[src/rtl/axi_wr_arbiter_if.sv]
// rtl/axi_wr_arbiter_if.sv - handshake bundle between NUM_MST AXI write masters, the arbiter and one slave
//
// Purpose:
//   Carries the valid/ready steering signals of the shared AW/W/B write path together with the
//   grant outputs.  Payload (IDs, addresses, data, strobes, responses) is muxed outside the
//   arbiter on gnt_idx and is therefore not part of this bundle.
//
// Modports:
//   slave  - arbiter view: accepts requests from the masters, drives the shared slave path
//   master - environment view: the NUM_MST upstream masters plus the downstream slave
//
// Signals (m_* are per-master vectors, master i at bit i or slice [i*W +: W]):
//   m_awvalid/m_awlen/m_awready, m_wvalid/m_wlast/m_wready, m_bvalid/m_bready
//   s_awvalid/s_awready, s_wvalid/s_wlast/s_wready, s_bvalid/s_bready
//   gnt_onehot, gnt_idx, busy, err_wlast
//
// Optional feature macro: AXI_ARB_QOS_EN adds m_awqos (4 bits per master).

interface axi_wr_arbiter_if #(
   parameter int NUM_MST   = 4,
   parameter int LEN_WIDTH = 8,
   parameter int IDX_W     = (NUM_MST > 1) ? $clog2(NUM_MST) : 1
);
   logic [NUM_MST-1:0]           m_awvalid;
   logic [NUM_MST*LEN_WIDTH-1:0] m_awlen;
   logic [NUM_MST-1:0]           m_awready;
`ifdef AXI_ARB_QOS_EN
   logic [NUM_MST*4-1:0]         m_awqos;
`endif
   logic [NUM_MST-1:0]           m_wvalid;
   logic [NUM_MST-1:0]           m_wlast;
   logic [NUM_MST-1:0]           m_wready;
   logic [NUM_MST-1:0]           m_bvalid;
   logic [NUM_MST-1:0]           m_bready;

   logic                         s_awvalid;
   logic                         s_awready;
   logic                         s_wvalid;
   logic                         s_wlast;
   logic                         s_wready;
   logic                         s_bvalid;
   logic                         s_bready;

   logic [NUM_MST-1:0]           gnt_onehot;
   logic [IDX_W-1:0]             gnt_idx;
   logic                         busy;
   logic                         err_wlast;

   modport slave (
`ifdef AXI_ARB_QOS_EN
      input  m_awqos,
`endif
      input  m_awvalid, m_awlen, m_wvalid, m_wlast, m_bready,
      input  s_awready, s_wready, s_bvalid,
      output m_awready, m_wready, m_bvalid,
      output s_awvalid, s_wvalid, s_wlast, s_bready,
      output gnt_onehot, gnt_idx, busy, err_wlast
   );

   modport master (
`ifdef AXI_ARB_QOS_EN
      output m_awqos,
`endif
      output m_awvalid, m_awlen, m_wvalid, m_wlast, m_bready,
      output s_awready, s_wready, s_bvalid,
      input  m_awready, m_wready, m_bvalid,
      input  s_awvalid, s_wvalid, s_wlast, s_bready,
      input  gnt_onehot, gnt_idx, busy, err_wlast
   );
endinterface

[src/rtl/axi_wr_arbiter.sv]
// rtl/axi_wr_arbiter.sv - round-robin arbiter sharing one AXI write path between NUM_MST masters
//
// Purpose:
//   One write transaction at a time.  A master is picked in IDLE (round-robin from rr_ptr),
//   its AW is forwarded in ADDR, its W beats in DATA and the slave's B is routed back in RESP.
//   The grant is held from IDLE exit until the B handshake; rr_ptr then moves past the winner.
//   Each W burst is checked against the granted AWLEN; any mismatch sets the sticky err_wlast.
//
// Ports:
//   AXI_ACLK    in  clock, rising edge
//   AXI_ARESET  in  asynchronous, active-high reset; aborts any transaction in flight
//   bus         axi_wr_arbiter_if.slave: per-master AW/W/B handshakes, shared slave handshakes,
//               gnt_onehot/gnt_idx (registered grant), busy (not IDLE), err_wlast (sticky)
//
// Optional feature macro: AXI_ARB_QOS_EN
//   When defined, only requesters at the highest m_awqos compete in the round-robin search.

module axi_wr_arbiter #(
   parameter int NUM_MST   = 4,
   parameter int LEN_WIDTH = 8,
   parameter int IDX_W     = (NUM_MST > 1) ? $clog2(NUM_MST) : 1
) (
   input  logic           AXI_ACLK,
   input  logic           AXI_ARESET,
   axi_wr_arbiter_if.slave bus
);

   typedef enum logic [1:0] {
      ST_IDLE = 2'd0,
      ST_ADDR = 2'd1,
      ST_DATA = 2'd2,
      ST_RESP = 2'd3
   } state_t;

   state_t               state_q, state_d;
   logic [NUM_MST-1:0]   gnt_onehot_q, gnt_onehot_d;
   logic [IDX_W-1:0]     gnt_idx_q, gnt_idx_d;
   logic [IDX_W-1:0]     rr_ptr_q, rr_ptr_d;
   logic [LEN_WIDTH-1:0] beat_cnt_q, beat_cnt_d;
   logic [LEN_WIDTH-1:0] exp_len_q, exp_len_d;
   logic                 err_wlast_q, err_wlast_d;

   // ---------------------------------------------------------------------------------------
   // Eligible requesters
   // ---------------------------------------------------------------------------------------
   logic [NUM_MST-1:0]   req_elig;

`ifdef AXI_ARB_QOS_EN
   // Only masters sharing the highest requested QoS level stay in the round-robin search.
   always_comb begin : qos_filter
      logic [3:0] max_qos;
      max_qos  = '0;
      req_elig = '0;
      for (int i = 0; i < NUM_MST; i++) begin
         if (bus.m_awvalid[i] && (bus.m_awqos[i*4 +: 4] > max_qos)) begin
            max_qos = bus.m_awqos[i*4 +: 4];
         end
      end
      for (int i = 0; i < NUM_MST; i++) begin
         req_elig[i] = bus.m_awvalid[i] && (bus.m_awqos[i*4 +: 4] == max_qos);
      end
   end
`else
   assign req_elig = bus.m_awvalid;
`endif

   // ---------------------------------------------------------------------------------------
   // Round-robin winner
   // ---------------------------------------------------------------------------------------
   // Rotating the doubled request vector right by rr_ptr puts master (rr_ptr+k) mod NUM_MST
   // at bit k, so the lowest set bit of the rotated vector is the winner.
   logic [2*NUM_MST-1:0] req_dbl;
   logic [NUM_MST-1:0]   req_rot;
   logic [NUM_MST-1:0]   win_onehot;
   logic [IDX_W-1:0]     win_idx;
   logic [LEN_WIDTH-1:0] win_len;
   logic [LEN_WIDTH-1:0] gnt_len;
   logic                 win_found;

   assign req_dbl   = {req_elig, req_elig} >> rr_ptr_q;
   assign req_rot   = req_dbl[NUM_MST-1:0];
   assign win_found = |req_elig;

   // Scanned from the top so the lowest rotated position is the last (winning) assignment.
   always_comb begin : rr_pick
      int pos;
      pos        = 0;
      win_idx    = '0;
      win_onehot = '0;
      for (int k = NUM_MST - 1; k >= 0; k--) begin
         if (req_rot[k]) begin
            pos = k + int'(rr_ptr_q);
            if (pos >= NUM_MST) begin
               pos = pos - NUM_MST;
            end
            win_idx    = IDX_W'(pos);
            win_onehot = NUM_MST'(1) << pos;
         end
      end
   end

   always_comb begin : win_len_sel
      win_len = '0;
      for (int i = 0; i < NUM_MST; i++) begin
         if (win_onehot[i]) begin
            win_len = bus.m_awlen[i*LEN_WIDTH +: LEN_WIDTH];
         end
      end
   end

   always_comb begin : gnt_len_sel
      gnt_len = '0;
      for (int i = 0; i < NUM_MST; i++) begin
         if (gnt_onehot_q[i]) begin
            gnt_len = bus.m_awlen[i*LEN_WIDTH +: LEN_WIDTH];
         end
      end
   end

   // ---------------------------------------------------------------------------------------
   // Routed handshakes of the granted master
   // ---------------------------------------------------------------------------------------
   logic aw_vld_g;
   logic w_vld_g;
   logic w_last_g;
   logic b_rdy_g;

   assign aw_vld_g = |(bus.m_awvalid & gnt_onehot_q);
   assign w_vld_g  = |(bus.m_wvalid  & gnt_onehot_q);
   assign w_last_g = |(bus.m_wlast   & gnt_onehot_q);
   assign b_rdy_g  = |(bus.m_bready  & gnt_onehot_q);

   // ---------------------------------------------------------------------------------------
   // FSM next state and steering outputs
   // ---------------------------------------------------------------------------------------
   always_comb begin : fsm_next
      state_d        = state_q;
      gnt_onehot_d   = gnt_onehot_q;
      gnt_idx_d      = gnt_idx_q;
      rr_ptr_d       = rr_ptr_q;
      beat_cnt_d     = beat_cnt_q;
      exp_len_d      = exp_len_q;
      err_wlast_d    = err_wlast_q;

      bus.m_awready  = '0;
      bus.m_wready   = '0;
      bus.m_bvalid   = '0;
      bus.s_awvalid  = 1'b0;
      bus.s_wvalid   = 1'b0;
      bus.s_wlast    = 1'b0;
      bus.s_bready   = 1'b0;

      unique case (state_q)
         ST_IDLE: begin
            if (win_found) begin
               gnt_onehot_d = win_onehot;
               gnt_idx_d    = win_idx;
               exp_len_d    = win_len;
               state_d      = ST_ADDR;
            end
         end

         ST_ADDR: begin
            bus.s_awvalid = aw_vld_g;
            bus.m_awready = gnt_onehot_q & {NUM_MST{bus.s_awready}};
            // AWLEN is only guaranteed stable while AWVALID is up, so take it again here.
            exp_len_d     = gnt_len;
            if (aw_vld_g && bus.s_awready) begin
               beat_cnt_d = '0;
               state_d    = ST_DATA;
            end
         end

         ST_DATA: begin
            bus.s_wvalid = w_vld_g;
            bus.s_wlast  = w_last_g;
            bus.m_wready = gnt_onehot_q & {NUM_MST{bus.s_wready}};
            if (w_vld_g && bus.s_wready) begin
               if (beat_cnt_q != '1) begin
                  beat_cnt_d = beat_cnt_q + 1'b1;
               end
               if (w_last_g) begin
                  state_d = ST_RESP;
                  if (beat_cnt_q != exp_len_q) begin
                     err_wlast_d = 1'b1;
                  end
               end else if (beat_cnt_q == exp_len_q) begin
                  // Expected last beat arrived without WLAST; keep draining until WLAST.
                  err_wlast_d = 1'b1;
               end
            end
         end

         ST_RESP: begin
            bus.m_bvalid = gnt_onehot_q & {NUM_MST{bus.s_bvalid}};
            bus.s_bready = b_rdy_g;
            if (bus.s_bvalid && b_rdy_g) begin
               rr_ptr_d     = (gnt_idx_q == IDX_W'(NUM_MST - 1)) ? '0 : gnt_idx_q + 1'b1;
               gnt_onehot_d = '0;
               state_d      = ST_IDLE;
            end
         end

         default: begin
            state_d = ST_IDLE;
         end
      endcase
   end

   // ---------------------------------------------------------------------------------------
   // State registers
   // ---------------------------------------------------------------------------------------
   always_ff @(posedge AXI_ACLK or posedge AXI_ARESET) begin : fsm_regs
      if (AXI_ARESET) begin
         state_q      <= ST_IDLE;
         gnt_onehot_q <= '0;
         gnt_idx_q    <= '0;
         rr_ptr_q     <= '0;
         beat_cnt_q   <= '0;
         exp_len_q    <= '0;
         err_wlast_q  <= 1'b0;
      end else begin
         state_q      <= state_d;
         gnt_onehot_q <= gnt_onehot_d;
         gnt_idx_q    <= gnt_idx_d;
         rr_ptr_q     <= rr_ptr_d;
         beat_cnt_q   <= beat_cnt_d;
         exp_len_q    <= exp_len_d;
         err_wlast_q  <= err_wlast_d;
      end
   end

   assign bus.gnt_onehot = gnt_onehot_q;
   assign bus.gnt_idx    = gnt_idx_q;
   assign bus.busy       = (state_q != ST_IDLE);
   assign bus.err_wlast  = err_wlast_q;

endmodule

[src/flat_wrapper.sv]
// flat-port wrapper written by rule: the top's interface ports become plain ports
module axi_wr_arbiter_flat 
#(
   parameter int NUM_MST   = 4,
   parameter int LEN_WIDTH = 8,
   parameter int IDX_W     = (NUM_MST > 1) ? $clog2(NUM_MST) : 1
)
  (AXI_ACLK, AXI_ARESET, bus_m_awvalid, bus_m_awlen, bus_m_wvalid, bus_m_wlast, bus_m_bready, bus_s_awready, bus_s_wready, bus_s_bvalid, bus_m_awready, bus_m_wready, bus_m_bvalid, bus_s_awvalid, bus_s_wvalid, bus_s_wlast, bus_s_bready, bus_gnt_onehot, bus_gnt_idx, bus_busy, bus_err_wlast);
  axi_wr_arbiter_if #(.NUM_MST(NUM_MST), .LEN_WIDTH(LEN_WIDTH), .IDX_W(IDX_W)) bus_i ();
  input  logic AXI_ACLK;
  input  logic AXI_ARESET;
  input wire logic [$bits(bus_i.m_awvalid)-1:0] bus_m_awvalid;
  input wire logic [$bits(bus_i.m_awlen)-1:0] bus_m_awlen;
  input wire logic [$bits(bus_i.m_wvalid)-1:0] bus_m_wvalid;
  input wire logic [$bits(bus_i.m_wlast)-1:0] bus_m_wlast;
  input wire logic [$bits(bus_i.m_bready)-1:0] bus_m_bready;
  input wire logic [$bits(bus_i.s_awready)-1:0] bus_s_awready;
  input wire logic [$bits(bus_i.s_wready)-1:0] bus_s_wready;
  input wire logic [$bits(bus_i.s_bvalid)-1:0] bus_s_bvalid;
  output wire logic [$bits(bus_i.m_awready)-1:0] bus_m_awready;
  output wire logic [$bits(bus_i.m_wready)-1:0] bus_m_wready;
  output wire logic [$bits(bus_i.m_bvalid)-1:0] bus_m_bvalid;
  output wire logic [$bits(bus_i.s_awvalid)-1:0] bus_s_awvalid;
  output wire logic [$bits(bus_i.s_wvalid)-1:0] bus_s_wvalid;
  output wire logic [$bits(bus_i.s_wlast)-1:0] bus_s_wlast;
  output wire logic [$bits(bus_i.s_bready)-1:0] bus_s_bready;
  output wire logic [$bits(bus_i.gnt_onehot)-1:0] bus_gnt_onehot;
  output wire logic [$bits(bus_i.gnt_idx)-1:0] bus_gnt_idx;
  output wire logic [$bits(bus_i.busy)-1:0] bus_busy;
  output wire logic [$bits(bus_i.err_wlast)-1:0] bus_err_wlast;
  assign bus_i.m_awvalid = bus_m_awvalid;
  assign bus_i.m_awlen = bus_m_awlen;
  assign bus_i.m_wvalid = bus_m_wvalid;
  assign bus_i.m_wlast = bus_m_wlast;
  assign bus_i.m_bready = bus_m_bready;
  assign bus_i.s_awready = bus_s_awready;
  assign bus_i.s_wready = bus_s_wready;
  assign bus_i.s_bvalid = bus_s_bvalid;
  assign bus_m_awready = bus_i.m_awready;
  assign bus_m_wready = bus_i.m_wready;
  assign bus_m_bvalid = bus_i.m_bvalid;
  assign bus_s_awvalid = bus_i.s_awvalid;
  assign bus_s_wvalid = bus_i.s_wvalid;
  assign bus_s_wlast = bus_i.s_wlast;
  assign bus_s_bready = bus_i.s_bready;
  assign bus_gnt_onehot = bus_i.gnt_onehot;
  assign bus_gnt_idx = bus_i.gnt_idx;
  assign bus_busy = bus_i.busy;
  assign bus_err_wlast = bus_i.err_wlast;
  axi_wr_arbiter #(.NUM_MST(NUM_MST), .LEN_WIDTH(LEN_WIDTH), .IDX_W(IDX_W)) u_core (.AXI_ACLK(AXI_ACLK), .AXI_ARESET(AXI_ARESET), .bus(bus_i));
endmodule
[config.mk]
export PLATFORM = ihp-sg13g2
export DESIGN_NAME = axi_wr_arbiter_flat
export DESIGN_NICKNAME = d
export VERILOG_FILES = /design/src/rtl/axi_wr_arbiter_if.sv /design/src/rtl/axi_wr_arbiter.sv /design/src/flat_wrapper.sv
export SDC_FILE = /design/constraint.sdc
export NUM_CORES = 1
export LEC_CHECK = 0
export ABC_AREA = 1
export CORE_MARGIN = 24
export CORE_UTILIZATION = 45
export CTS_CLUSTER_DIAMETER = 30
export DETAILED_ROUTE_END_ITERATION = 16
export DONT_BUFFER_PORTS = 1
export HOLD_SLACK_MARGIN = 0.12
export PLACE_DENSITY = 0.72
export SYNTH_ARGS = -nofsm -noshare
export SYNTH_HDL_FRONTEND = slang
export SYNTH_SLANG_ARGS = --single-unit
[constraint.sdc]
create_clock -name AXI_ACLK -period 2.6 [get_ports AXI_ACLK]
set_clock_uncertainty 0.1 [all_clocks]
set_input_delay 0.13 -clock AXI_ACLK [delete_from_list [all_inputs] [get_ports AXI_ACLK]]
set_output_delay 0.13 -clock AXI_ACLK [all_outputs]
set_load 0.02 [all_outputs]
==> metrics.cfg, run 1 <==
[status]
status=complete, no violations

[global_route]
grt_start_max_net_pins=9
grt_pass1_wl_mm=18.17
grt_overflow=0
grt_use_total=0.07442
antenna_found_initial=0
grt_pass1_vias=2652

[die]
start_util=0.4746
die_w_um=147.5
core_area_sq_um=9390
fp.dieH_um=147.5
rows=25
die-area_sq_um=21760
ioPinCount=77
well_tap_count=0

[drt]
via_count=2677
viasPerCell=6.140
drc=0
postRouteAntennaNets=0
route.detailed.wl_per_inst_um=27.22
drt_pass1_iterations=4
routed_wl_mm=11.87
drtIter0Drc=235

[synthesis]
ys_top_cells_by_count=nand2_1 (100), nor2_1 (47), o21ai_1 (36)
yosys_register_bits=27
syn_avg_cell_area_sq_um=11.60
syn_nets=437
synth_area_leader_cell=dfrbpq_1
synth_top_area_frac=0.2968
ys.flop_type=dfrbpq_1
yosys_warnings=1
ys_seq_area_frac=0.2968
synth_area_sq_um=4456
synthCells=384
synth_area_leaders=dfrbpq_1 (30%), nand2_1 (16%), nor2_1 (7.7%)
synth.distinct_cells=27
synth.most_common_cell=nand2_1

[pwr]
powerDensity_nw_per_um2=519.6
seq_power_share=0.350
ir_drop_mv=5.865
clockPowerShare=0.061
p_int_mw=1.558
cellLeakagePower_nw=292.7
power_frac_comb=0.589
power_switching_mw=1.092
switching_share=0.4121

[critical_path]
critPathKind=reg2reg
cp-end-kind=flop
worstRegToRegCells=15
r2r_end=u_core.exp_len_q[0]$_DFFE_PP0P_
worstSetupEndpoint=u_core.exp_len_q[0]$_DFFE_PP0P_
cp_max_fo=8
worstPathArrival_ns=2.41
start_kind=flop
critPathLaunch=u_core.rr_ptr_q[1]$_DFFE_PP0P_
r2r_start=u_core.rr_ptr_q[1]$_DFFE_PP0P_
r2r_slack_ns=0.17
crit_required_ns=2.58

[final_layout]
antennaDiodeCount=0
utilization=0.5432
finalNonFillerCells=436
drive_above_1_share=0.1009
fin_nets=490
area_growth_syn_to_layout_pct=14.45

[timing]
maxSlewHeadroom=0.8588
fin_tns_setup_ns=0
drv_fanout=0
period_needed_ns=2.432
fmax_mhz=411.1
worst_pin_slew_ns=0.3540
setup_viol=0
slew_viol_final=0
finalHoldViolCount=0
rsz0062_at_grt=false
period_share=0.9355

[clock_tree]
root_buffer=buf_4
clock_latency_ns=0.20
cts_buffer_depth=2
htree_levels=2
cts_sinks=27
cts_inserted_buffers=5
clk_transition_reported_paths_ns=0.05
cts_tree=built

[placement]
finalWeightedCongestion=0.5667
io_buffers=0
hpwl_mm=9.263
placedCellCount=396

[flow_run]
max-cap-violations=0

[hold_path]
hold_class=in2reg

metal layers:
metal	routed length, um	GRT usage
Metal5	0	0
Metal4	529	0.001054
Metal3	5472	0.1231
Metal2	5865	0.1798
metrics by stage:
step	setup slack [ns]	hold slack, ns	total power, mW	area (sq um)
floorplan	1.291	0.1089	1.908	4456
finish	0.1676	0.1308	2.650	5100
global route	0.02256	0.1466	2.849	5100
CTS	0.1670	0.1230	2.617	5091
global placement	0.9443	0.1159	2.155	4458
detailed placement	0.9154	0.1192	2.181	4458
sequential cells by signal (all words and copies together), names as in the netlist:
signal and cells:
u_core.state_q 2, u_core.bus.err_wlast 1, u_core.rr_ptr_q 2, u_core.bus.gnt_onehot 4
u_core.bus.gnt_idx 2, u_core.exp_len_q 8, u_core.beat_cnt_q 8
critical path, stage by stage (launching register included):
cell           delay [ns]
dfrbpq_1             0.23
inv_1                0.13
buf_1                0.17
nand3_1              0.14
nand2_2              0.07
nand2_1              0.09
nand2_2              0.06
buf_1                0.20
nand3_1              0.12
nand3_1              0.06
nor2_1               0.05
nand2_1              0.04
dlygate4sd3_1        0.37
nand2_1              0.06
dlygate4sd3_1        0.39
nand2_1              0.04
area by class of cell:
type                            instances  area [sq um]
Timing Repair Buffer                   59         742.1
Clock inverter                          1         5.443
Fill cell                             557          4289
Multi-Input combinational cell        309          2745
Clock buffer                            5         72.58
Sequential cell                        27          1323
Inverter                               35         212.3
layout by cell type (no fill, tap or decap):
cell / synthesis / layout
inv_8: 1 / 1
nand2_1: 100 / 99
nor4_1: 2 / 2
a21o_1: 2 / 2
nand2_2: 22 / 23
nor2b_2: 3 / 3
dlygate4sd3_1: 0 / 34
nand2b_1: 6 / 6
xor2_1: 8 / 8
dfrbpq_1: 27 / 27
a21oi_2: 2 / 2
nor2b_1: 10 / 10
a22oi_1: 3 / 3
buf_2: 0 / 3
nor3_1: 15 / 15
buf_4: 2 / 5
inv_2: 2 / 2
xnor2_1: 3 / 3
nor2_1: 47 / 47
inv_4: 1 / 1
inv_1: 31 / 32
a21oi_1: 11 / 11
a221oi_1: 11 / 11
buf_1: 8 / 22
nor2_2: 4 / 4
nand3_1: 24 / 24
o21ai_1: 36 / 36
power by group through the flow:
stage	sequential, mW	combinational [mW]	clock, mW
finish	0.927	1.56	0.162
global route	0.942	1.72	0.184
CTS	0.928	1.52	0.168
detailed placement	0.935	1.25	0
global placement	0.934	1.22	0
floorplan	0.885	1.02	0
kinds of logic after synthesis:
group | after synthesis | share of synthesized area
AOI/OAI and AO/OA | 65 | 0.1510
and+or+nand+nor | 233 | 0.4283
buffers and inverters | 48 | 0.08795
DFF | 27 | 0.2968
xor gates and xnor gates | 11 | 0.03583
what timing repair did:
action / CTS / global route
endpoints found under the hold margin: 19 / 0
endpoints found under the setup margin: 0 / 8
gates resized for setup: 0 / 4
setup buffers: 0 / 0
hold buffers: 34 / 0
how the worst min path moves through the flow:
stage | startpoint | endpoint | depth (start not counted)
2_1_floorplan | bus_s_awready | u_core.beat_cnt_q[7]$_DFFE_PP0P_ | 1
3_3_place_gp | bus_s_awready | u_core.beat_cnt_q[7]$_DFFE_PP0P_ | 1
3_5_place_dp | bus_s_awready | u_core.beat_cnt_q[7]$_DFFE_PP0P_ | 1
4_1_cts | bus_m_awvalid[3] | u_core.bus.gnt_idx[1]$_DFFE_PP0P_ | 5
5_1_grt | bus_m_awvalid[3] | u_core.bus.gnt_idx[1]$_DFFE_PP0P_ | 5
6_report | bus_m_awvalid[3] | u_core.bus.gnt_idx[1]$_DFFE_PP0P_ | 5
Power figures use the tool's default switching activity.
==> run 2, diff against run 1 <==
==> constraint.sdc (replaced) <==
create_clock -name AXI_ACLK -period 2.6 [get_ports AXI_ACLK]
set_clock_uncertainty 0.1 [all_clocks]
set_input_delay 0.52 -clock AXI_ACLK [delete_from_list [all_inputs] [get_ports AXI_ACLK]]
set_output_delay 0.52 -clock AXI_ACLK [all_outputs]
set_load 0.02 [all_outputs]
==> run 2 against run 1 <==
- critical path depth down 10
- clock power down 5%
- combinational power down 19%
- sequential share of layout area up 3.2 points
- global-route usage down 0.54 points
- setup slack better by 0.61 ns
- worst hold slack better by 0.079 ns
- core utilization down 6.0 points
- die area unchanged
- cell count down 7.8%
- count of clock-buffer cells in the layout unchanged
- routed wire length down 7.8%
- critical endpoint is now bus_s_awvalid
- highest routed layer is now Metal5
==> metrics.cfg, run 2 (synthesized netlist as in run 1, its figures left out) <==
[final_layout]
fillCellCount=612  ; +9.9%
antennaDiodeCount=0  ; unchanged
fin_nets=456  ; -6.9%
drive_above_1_share=0.09950  ; -0.001415
layout_common_cells=nand2_1 (100), nor2_1 (47), o21ai_1 (36)
final_common_cell=nand2_1
area_growth_syn_to_layout_pct=1.792

[die]
die-area_sq_um=21760  ; unchanged
core_area_sq_um=9390  ; unchanged
ioPinCount=77  ; unchanged
fp.dieH_um=147.5  ; unchanged
well_tap_count=0  ; unchanged
rows=25  ; unchanged
die_w_um=147.5  ; unchanged
start_util=0.4746  ; unchanged

[drt]
via_count=2493  ; -6.9%
route.detailed.wl_per_inst_um=27.21  ; about the same
routed_wl_mm=10.94  ; -7.8%
drtIter0Drc=155  ; -34%
wl_metal3_mm=5.197  ; -5.0%
wl_metal4_um=370  ; -30%
drt_pass1_iterations=4  ; unchanged
postRouteAntennaNets=0  ; unchanged
wl_metal2_mm=5.366  ; -8.5%
routed.top_layer=Metal5
drc=0  ; unchanged
viasPerCell=6.201  ; +1.0%

[flow_run]
max-cap-violations=0  ; unchanged

[critical_path]
cp-end-kind=output pin
critPathKind=reg2out
cp_max_fo=7  ; -1
start_kind=flop
crit_required_ns=1.98  ; -0.60 ns
worstPathArrival_ns=1.20  ; -1.21 ns

[timing]
drv_fanout=0  ; unchanged
period_share=0.6998  ; -0.2358
worst_pin_slew_ns=0.3577  ; +0.003765 ns
slew_viol_final=0  ; unchanged
fin_tns_setup_ns=0  ; unchanged
rsz0062_at_grt=false
period_needed_ns=1.819  ; -0.6130 ns
fmax_mhz=549.6  ; +34%
whs_ns=0.2096  ; +0.07880 ns
setup_viol=0  ; unchanged
finalHoldViolCount=0  ; unchanged
maxSlewHeadroom=0.8573  ; -0.001502

[clock_tree]
cts_tree=built
cts_inserted_buffers=5  ; unchanged
root_buffer=buf_4
htree_levels=2  ; unchanged
cts_buffer_depth=2  ; unchanged
postCtsSetupBuffers=0  ; unchanged
clk_transition_reported_paths_ns=0.05  ; about the same
ctsResizeCount=0  ; unchanged
cts_sinks=27  ; unchanged
clock_latency_ns=0.19  ; about the same
hold_buffers=0  ; -100%

[global_route]
grt_overflow=0  ; unchanged
grt_use_total=0.06898  ; -0.005434
antenna_found_initial=0  ; unchanged
grt_start_max_net_pins=9  ; unchanged
grt_pass1_wl_mm=16.83  ; -7.3%
grt_pass1_vias=2484  ; -6.3%

[pwr]
ir_drop_mv=3.334  ; -43%
cellLeakagePower_nw=311.2  ; +6.4%
finalPower_mw=2.338  ; -12%
powerDensity_nw_per_um2=515.4  ; -0.81%

[hold_path]
hold_class=reg2reg

[placement]
hpwl_mm=9.112  ; -1.6%
finalWeightedCongestion=0.5707  ; +0.71%
io_buffers=0  ; unchanged

[status]
status=complete, no violations

## run 2: cell type report
type,count,area [sq um],share of cell area
clock inverters,1,5.443,0.001200
multi-input cells,309,2742,0.6044
inverters,35,212.3,0.04680
flip-flops and latches,27,1323,0.2916
clock buffers,5,72.58,0.01600
repair buffers,25,181.4,0.04000
## run 2: worst paths after layout
kind	start	end	slack, ns	depth (start not counted)
setup / recovery	u_core.bus.gnt_onehot[0]$_DFFE_PP0P_	bus_s_awvalid	0.78	5
hold / removal	u_core.exp_len_q[5]$_DFFE_PP0P_	u_core.exp_len_q[5]$_DFFE_PP0P_	0.21	2
setup reg to reg	u_core.rr_ptr_q[0]$_DFFE_PP0P_	u_core.exp_len_q[6]$_DFFE_PP0P_	0.91	16
hold reg to reg	u_core.exp_len_q[5]$_DFFE_PP0P_	u_core.exp_len_q[5]$_DFFE_PP0P_	0.21	2
max in group asynchronous	AXI_ARESET	u_core.rr_ptr_q[0]$_DFFE_PP0P_	1.40	3
min in group asynchronous	AXI_ARESET	u_core.exp_len_q[3]$_DFFE_PP0P_	0.50	1
## run 2: per-layer routing
layer,GRT usage,up-vias
Metal5,0,-
Metal4,0,2
Metal3,0.1166,68
Metal2,0.1644,1114
Metal1,-,1309
## run 2: power breakdown
group	internal, mW	total [mW]	switching, mW
Combinational	0.438	1.26	0.825
Clock	0.0722	0.154	0.0813
Sequential	0.790	0.921	0.131
## run 2: metrics by stage
step | cell area (sq um) | util | cells | setup WS [ns]
6_report | 4536 | 0.4831 | 402 | 0.7806
5_1_grt | 4536 | 0.4831 | 402 | 0.6475
4_1_cts | 4536 | 0.4831 | 402 | 0.7482
3_5_place_dp | 4458 | 0.4748 | 396 | 0.8386
3_3_place_gp | 4458 | 0.4748 | 396 | 0.8802
2_1_floorplan | 4456 | - | 384 | 1.013
## run 2: critical path, cell delays in order, from the launching register on
cell and delay [ns]:
dfrbpq_1 0.28, inv_2 0.15, o21ai_1 0.12, a21oi_1 0.05
o21ai_1 0.10, nor2b_1 0.30
==> run 3, diff against run 2 <==
--- a/config.mk
+++ b/config.mk
@@ -5,7 +5,7 @@
 export SDC_FILE = /design/constraint.sdc
 export NUM_CORES = 1
 export LEC_CHECK = 0
-export ABC_AREA = 1
+export ABC_AREA = 0
 export CORE_MARGIN = 24
 export CORE_UTILIZATION = 45
 export CTS_CLUSTER_DIAMETER = 30
==> constraint.sdc (replaced) <==
create_clock -name AXI_ACLK -period 1.85 [get_ports AXI_ACLK]
set_clock_uncertainty 0.1 [all_clocks]
set_input_delay 0.37 -clock AXI_ACLK [delete_from_list [all_inputs] [get_ports AXI_ACLK]]
set_output_delay 0.37 -clock AXI_ACLK [all_outputs]
set_load 0.02 [all_outputs]
==> run 3 against run 2 <==
- count of clock-buffer cells in the layout is the same
- critical path depth shrank 2
- core utilization shrank 0.16 points
- global-route usage is essentially flat
- non-clock buffer count grew 3
- synthesized cell count shrank 17%
- combinational power grew 6%
==> metrics.cfg, run 3 <==
[hold_path]
hold_depth=2  ; unchanged
hold_class=in2reg
holdPathEnd=u_core.bus.gnt_onehot[2]$_DFFE_PP0P_
hold_start=bus_m_awvalid[2]

[timing]
maxSlewHeadroom=0.8711  ; +0.01378
whs_ns=0.1692  ; -0.04035 ns
period_needed_ns=1.631
drv_fanout=0  ; unchanged
setup_viol=0  ; unchanged
period_share=0.8816
fmax_mhz=613.1
worst_pin_slew_ns=0.3232  ; -0.03454 ns
fin_tns_setup_ns=0  ; unchanged
rsz0062_at_grt=false
slew_viol_final=0  ; unchanged
finalHoldViolCount=0  ; unchanged

[global_route]
antenna_found_initial=0  ; unchanged
grt_overflow=0  ; unchanged
grt_start_max_net_pins=18  ; +9
grt_use_total=0.06902  ; about the same
grt_pass1_vias=2277  ; -8.3%
grt_pass1_wl_mm=16.42  ; -2.4%

[synthesis]
synth_top_area_frac=0.3163  ; +0.01949
yosys_register_bits=27  ; unchanged
synth.most_common_cell=a21oi_1
syn_nets=373  ; -15%
synth.distinct_cells=29  ; +7.4%
ys_seq_area_frac=0.3163  ; +0.01949
syn_avg_cell_area_sq_um=13.07  ; +13%
synth_area_leader_cell=dfrbpq_1
ys.flop_type=dfrbpq_1
yosys_warnings=1  ; unchanged
synth_area_sq_um=4182  ; -6.1%
synthCells=320  ; -17%
ys_top_cells_by_count=a21oi_1 (51), and2_1 (28), dfrbpq_1 (27)
synth_area_leaders=dfrbpq_1 (32%), a21oi_1 (11%), and2_1 (6.1%)

[clock_tree]
cts_tree=built
root_buffer=buf_4
postCtsSetupBuffers=0  ; unchanged
clk_transition_reported_paths_ns=0.06  ; about the same
ctsResizeCount=0  ; unchanged
cts_buffer_depth=2  ; unchanged
clock_latency_ns=0.20  ; about the same
cts_sinks=27  ; unchanged
htree_levels=2  ; unchanged
cts_inserted_buffers=5  ; unchanged
hold_buffers=0  ; unchanged

[drt]
via_count=2382  ; -4.5%
postRouteAntennaNets=0  ; unchanged
route.detailed.wl_per_inst_um=33.31  ; +22%
drc=0  ; unchanged
routed_wl_mm=10.89  ; -0.39%
drtIter0Drc=172  ; +11%
viasPerCell=7.284  ; +17%
drt_pass1_iterations=4  ; unchanged

[die]
die_w_um=144.4  ; -2.1%
well_tap_count=0  ; unchanged
fp.dieH_um=144.4  ; -2.1%
start_util=0.4802  ; +0.005619
ioPinCount=77  ; unchanged
core_area_sq_um=8709  ; -7.2%
rows=24  ; -4.0%
die-area_sq_um=20850  ; -4.2%

[placement]
finalWeightedCongestion=0.5691  ; -0.28%
io_buffers=0  ; unchanged
hpwl_mm=8.960  ; -1.7%

[final_layout]
antennaDiodeCount=0  ; unchanged
fin_nets=381  ; -16%
drive_above_1_share=0.02752  ; -0.07198
final_common_cell=a21oi_1
layout_common_cells=a21oi_1 (51), and2_1 (28), buf_1 (27), dfrbpq_1 (27)
area_growth_syn_to_layout_pct=0.2603

[critical_path]
start_kind=flop
worstRegToRegCells=7  ; -9
cp-end-kind=output pin
crit_required_ns=1.38  ; -0.60 ns
r2r_start=u_core.rr_ptr_q[1]$_DFFE_PP0P_
cp_max_fo=7  ; unchanged
critPathKind=reg2out
worstPathArrival_ns=1.16  ; -0.04 ns
r2r_end=u_core.exp_len_q[3]$_DFFE_PP0P_
r2r_slack_ns=0.43  ; -0.48 ns

[flow_run]
max-cap-violations=0  ; unchanged

[pwr]
powerDensity_nw_per_um2=688.9  ; +34%
cellLeakagePower_nw=292.1  ; -6.2%
ir_drop_mv=7.247  ; +120%
finalPower_mw=2.889  ; +24%

[status]
status=complete, no violations

-- run 3: cell count changes in the layout (fill, tap and decap cells not counted), moves of 17 or more --
cell / change
nand2_1: -76
a21oi_1: +40
nor2_1: -38
and2_1: +28
nand2_2: -22
nand3b_1: +18
nand4_1: +17
-- run 3: metrics by stage --
step	cells	setup slack (ns)	instance area, sq um	util
final	327	0.2190	4193	0.4815
after global routing	327	0.1482	4193	0.4815
after floorplan	320	0.4895	4182	-
after global placement	321	0.4604	4115	0.4725
after detailed placement	321	0.4340	4115	0.4725
after CTS	327	0.2332	4193	0.4815
-- run 3: critical path: stages (launching register included) --
cell and delay [ns]:
dfrbpq_1 0.25, nor2b_1 0.33, and2_1 0.21, and2_1 0.18
-- run 3: layout make-up --
cell class | instances | area, sq um
Fill cell | 549 | 4516
Multi-Input combinational cell | 249 | 2495
Timing Repair Buffer | 28 | 205.0
Clock buffer | 5 | 72.58
Clock inverter | 1 | 5.443
Inverter | 17 | 92.53
Sequential cell | 27 | 1323
-- run 3: worst max-delay path by stage --
stage                             startpoint                               to  slack, ns
6_report       u_core.state_q[0]$_DFFE_PP0P_                 bus_m_awready[2]       0.22
5_1_grt        u_core.state_q[0]$_DFFE_PP0P_                 bus_m_awready[0]       0.15
4_1_cts        u_core.state_q[0]$_DFFE_PP0P_                 bus_m_awready[3]       0.23
3_5_place_dp                bus_m_awvalid[0]  u_core.exp_len_q[3]$_DFFE_PP0P_       0.43
3_3_place_gp                bus_m_awvalid[0]  u_core.exp_len_q[3]$_DFFE_PP0P_       0.46
2_1_floorplan  u_core.state_q[0]$_DFFE_PP0P_                 bus_m_awready[0]       0.49
-- run 3: where the power goes --
| group | total (mW) | internal (mW) | switching [mW] |
|---|---|---|---|
| clock network | 0.234 | 0.102 | 0.132 |
| registers | 1.31 | 1.12 | 0.195 |
| logic | 1.34 | 0.573 | 0.769 |
-- run 3: cells by family (layout without fill, tap and decap cells) --
| logic type | after synthesis | count (layout) | synth area share |
|---|---|---|---|
| flip-flops | 27 | 27 | 0.3163 |
| buffers and inverters | 44 | 51 | 0.08722 |
| multiplexers | 2 | 2 | 0.008678 |
| AO/OA/AOI/OAI | 112 | 112 | 0.2693 |
| AND/OR/NAND/NOR | 125 | 125 | 0.2838 |
| XOR/XNOR | 10 | 10 | 0.03471 |
-- run 3: metal layers --
metal	track usage	wire length (um)	vias to the layer above
Metal3	0.1151	5091	76
Metal2	0.1652	5273	1130
Metal1	-	-	1174
Metal4	0.001285	502	2
Metal5	0	26	-
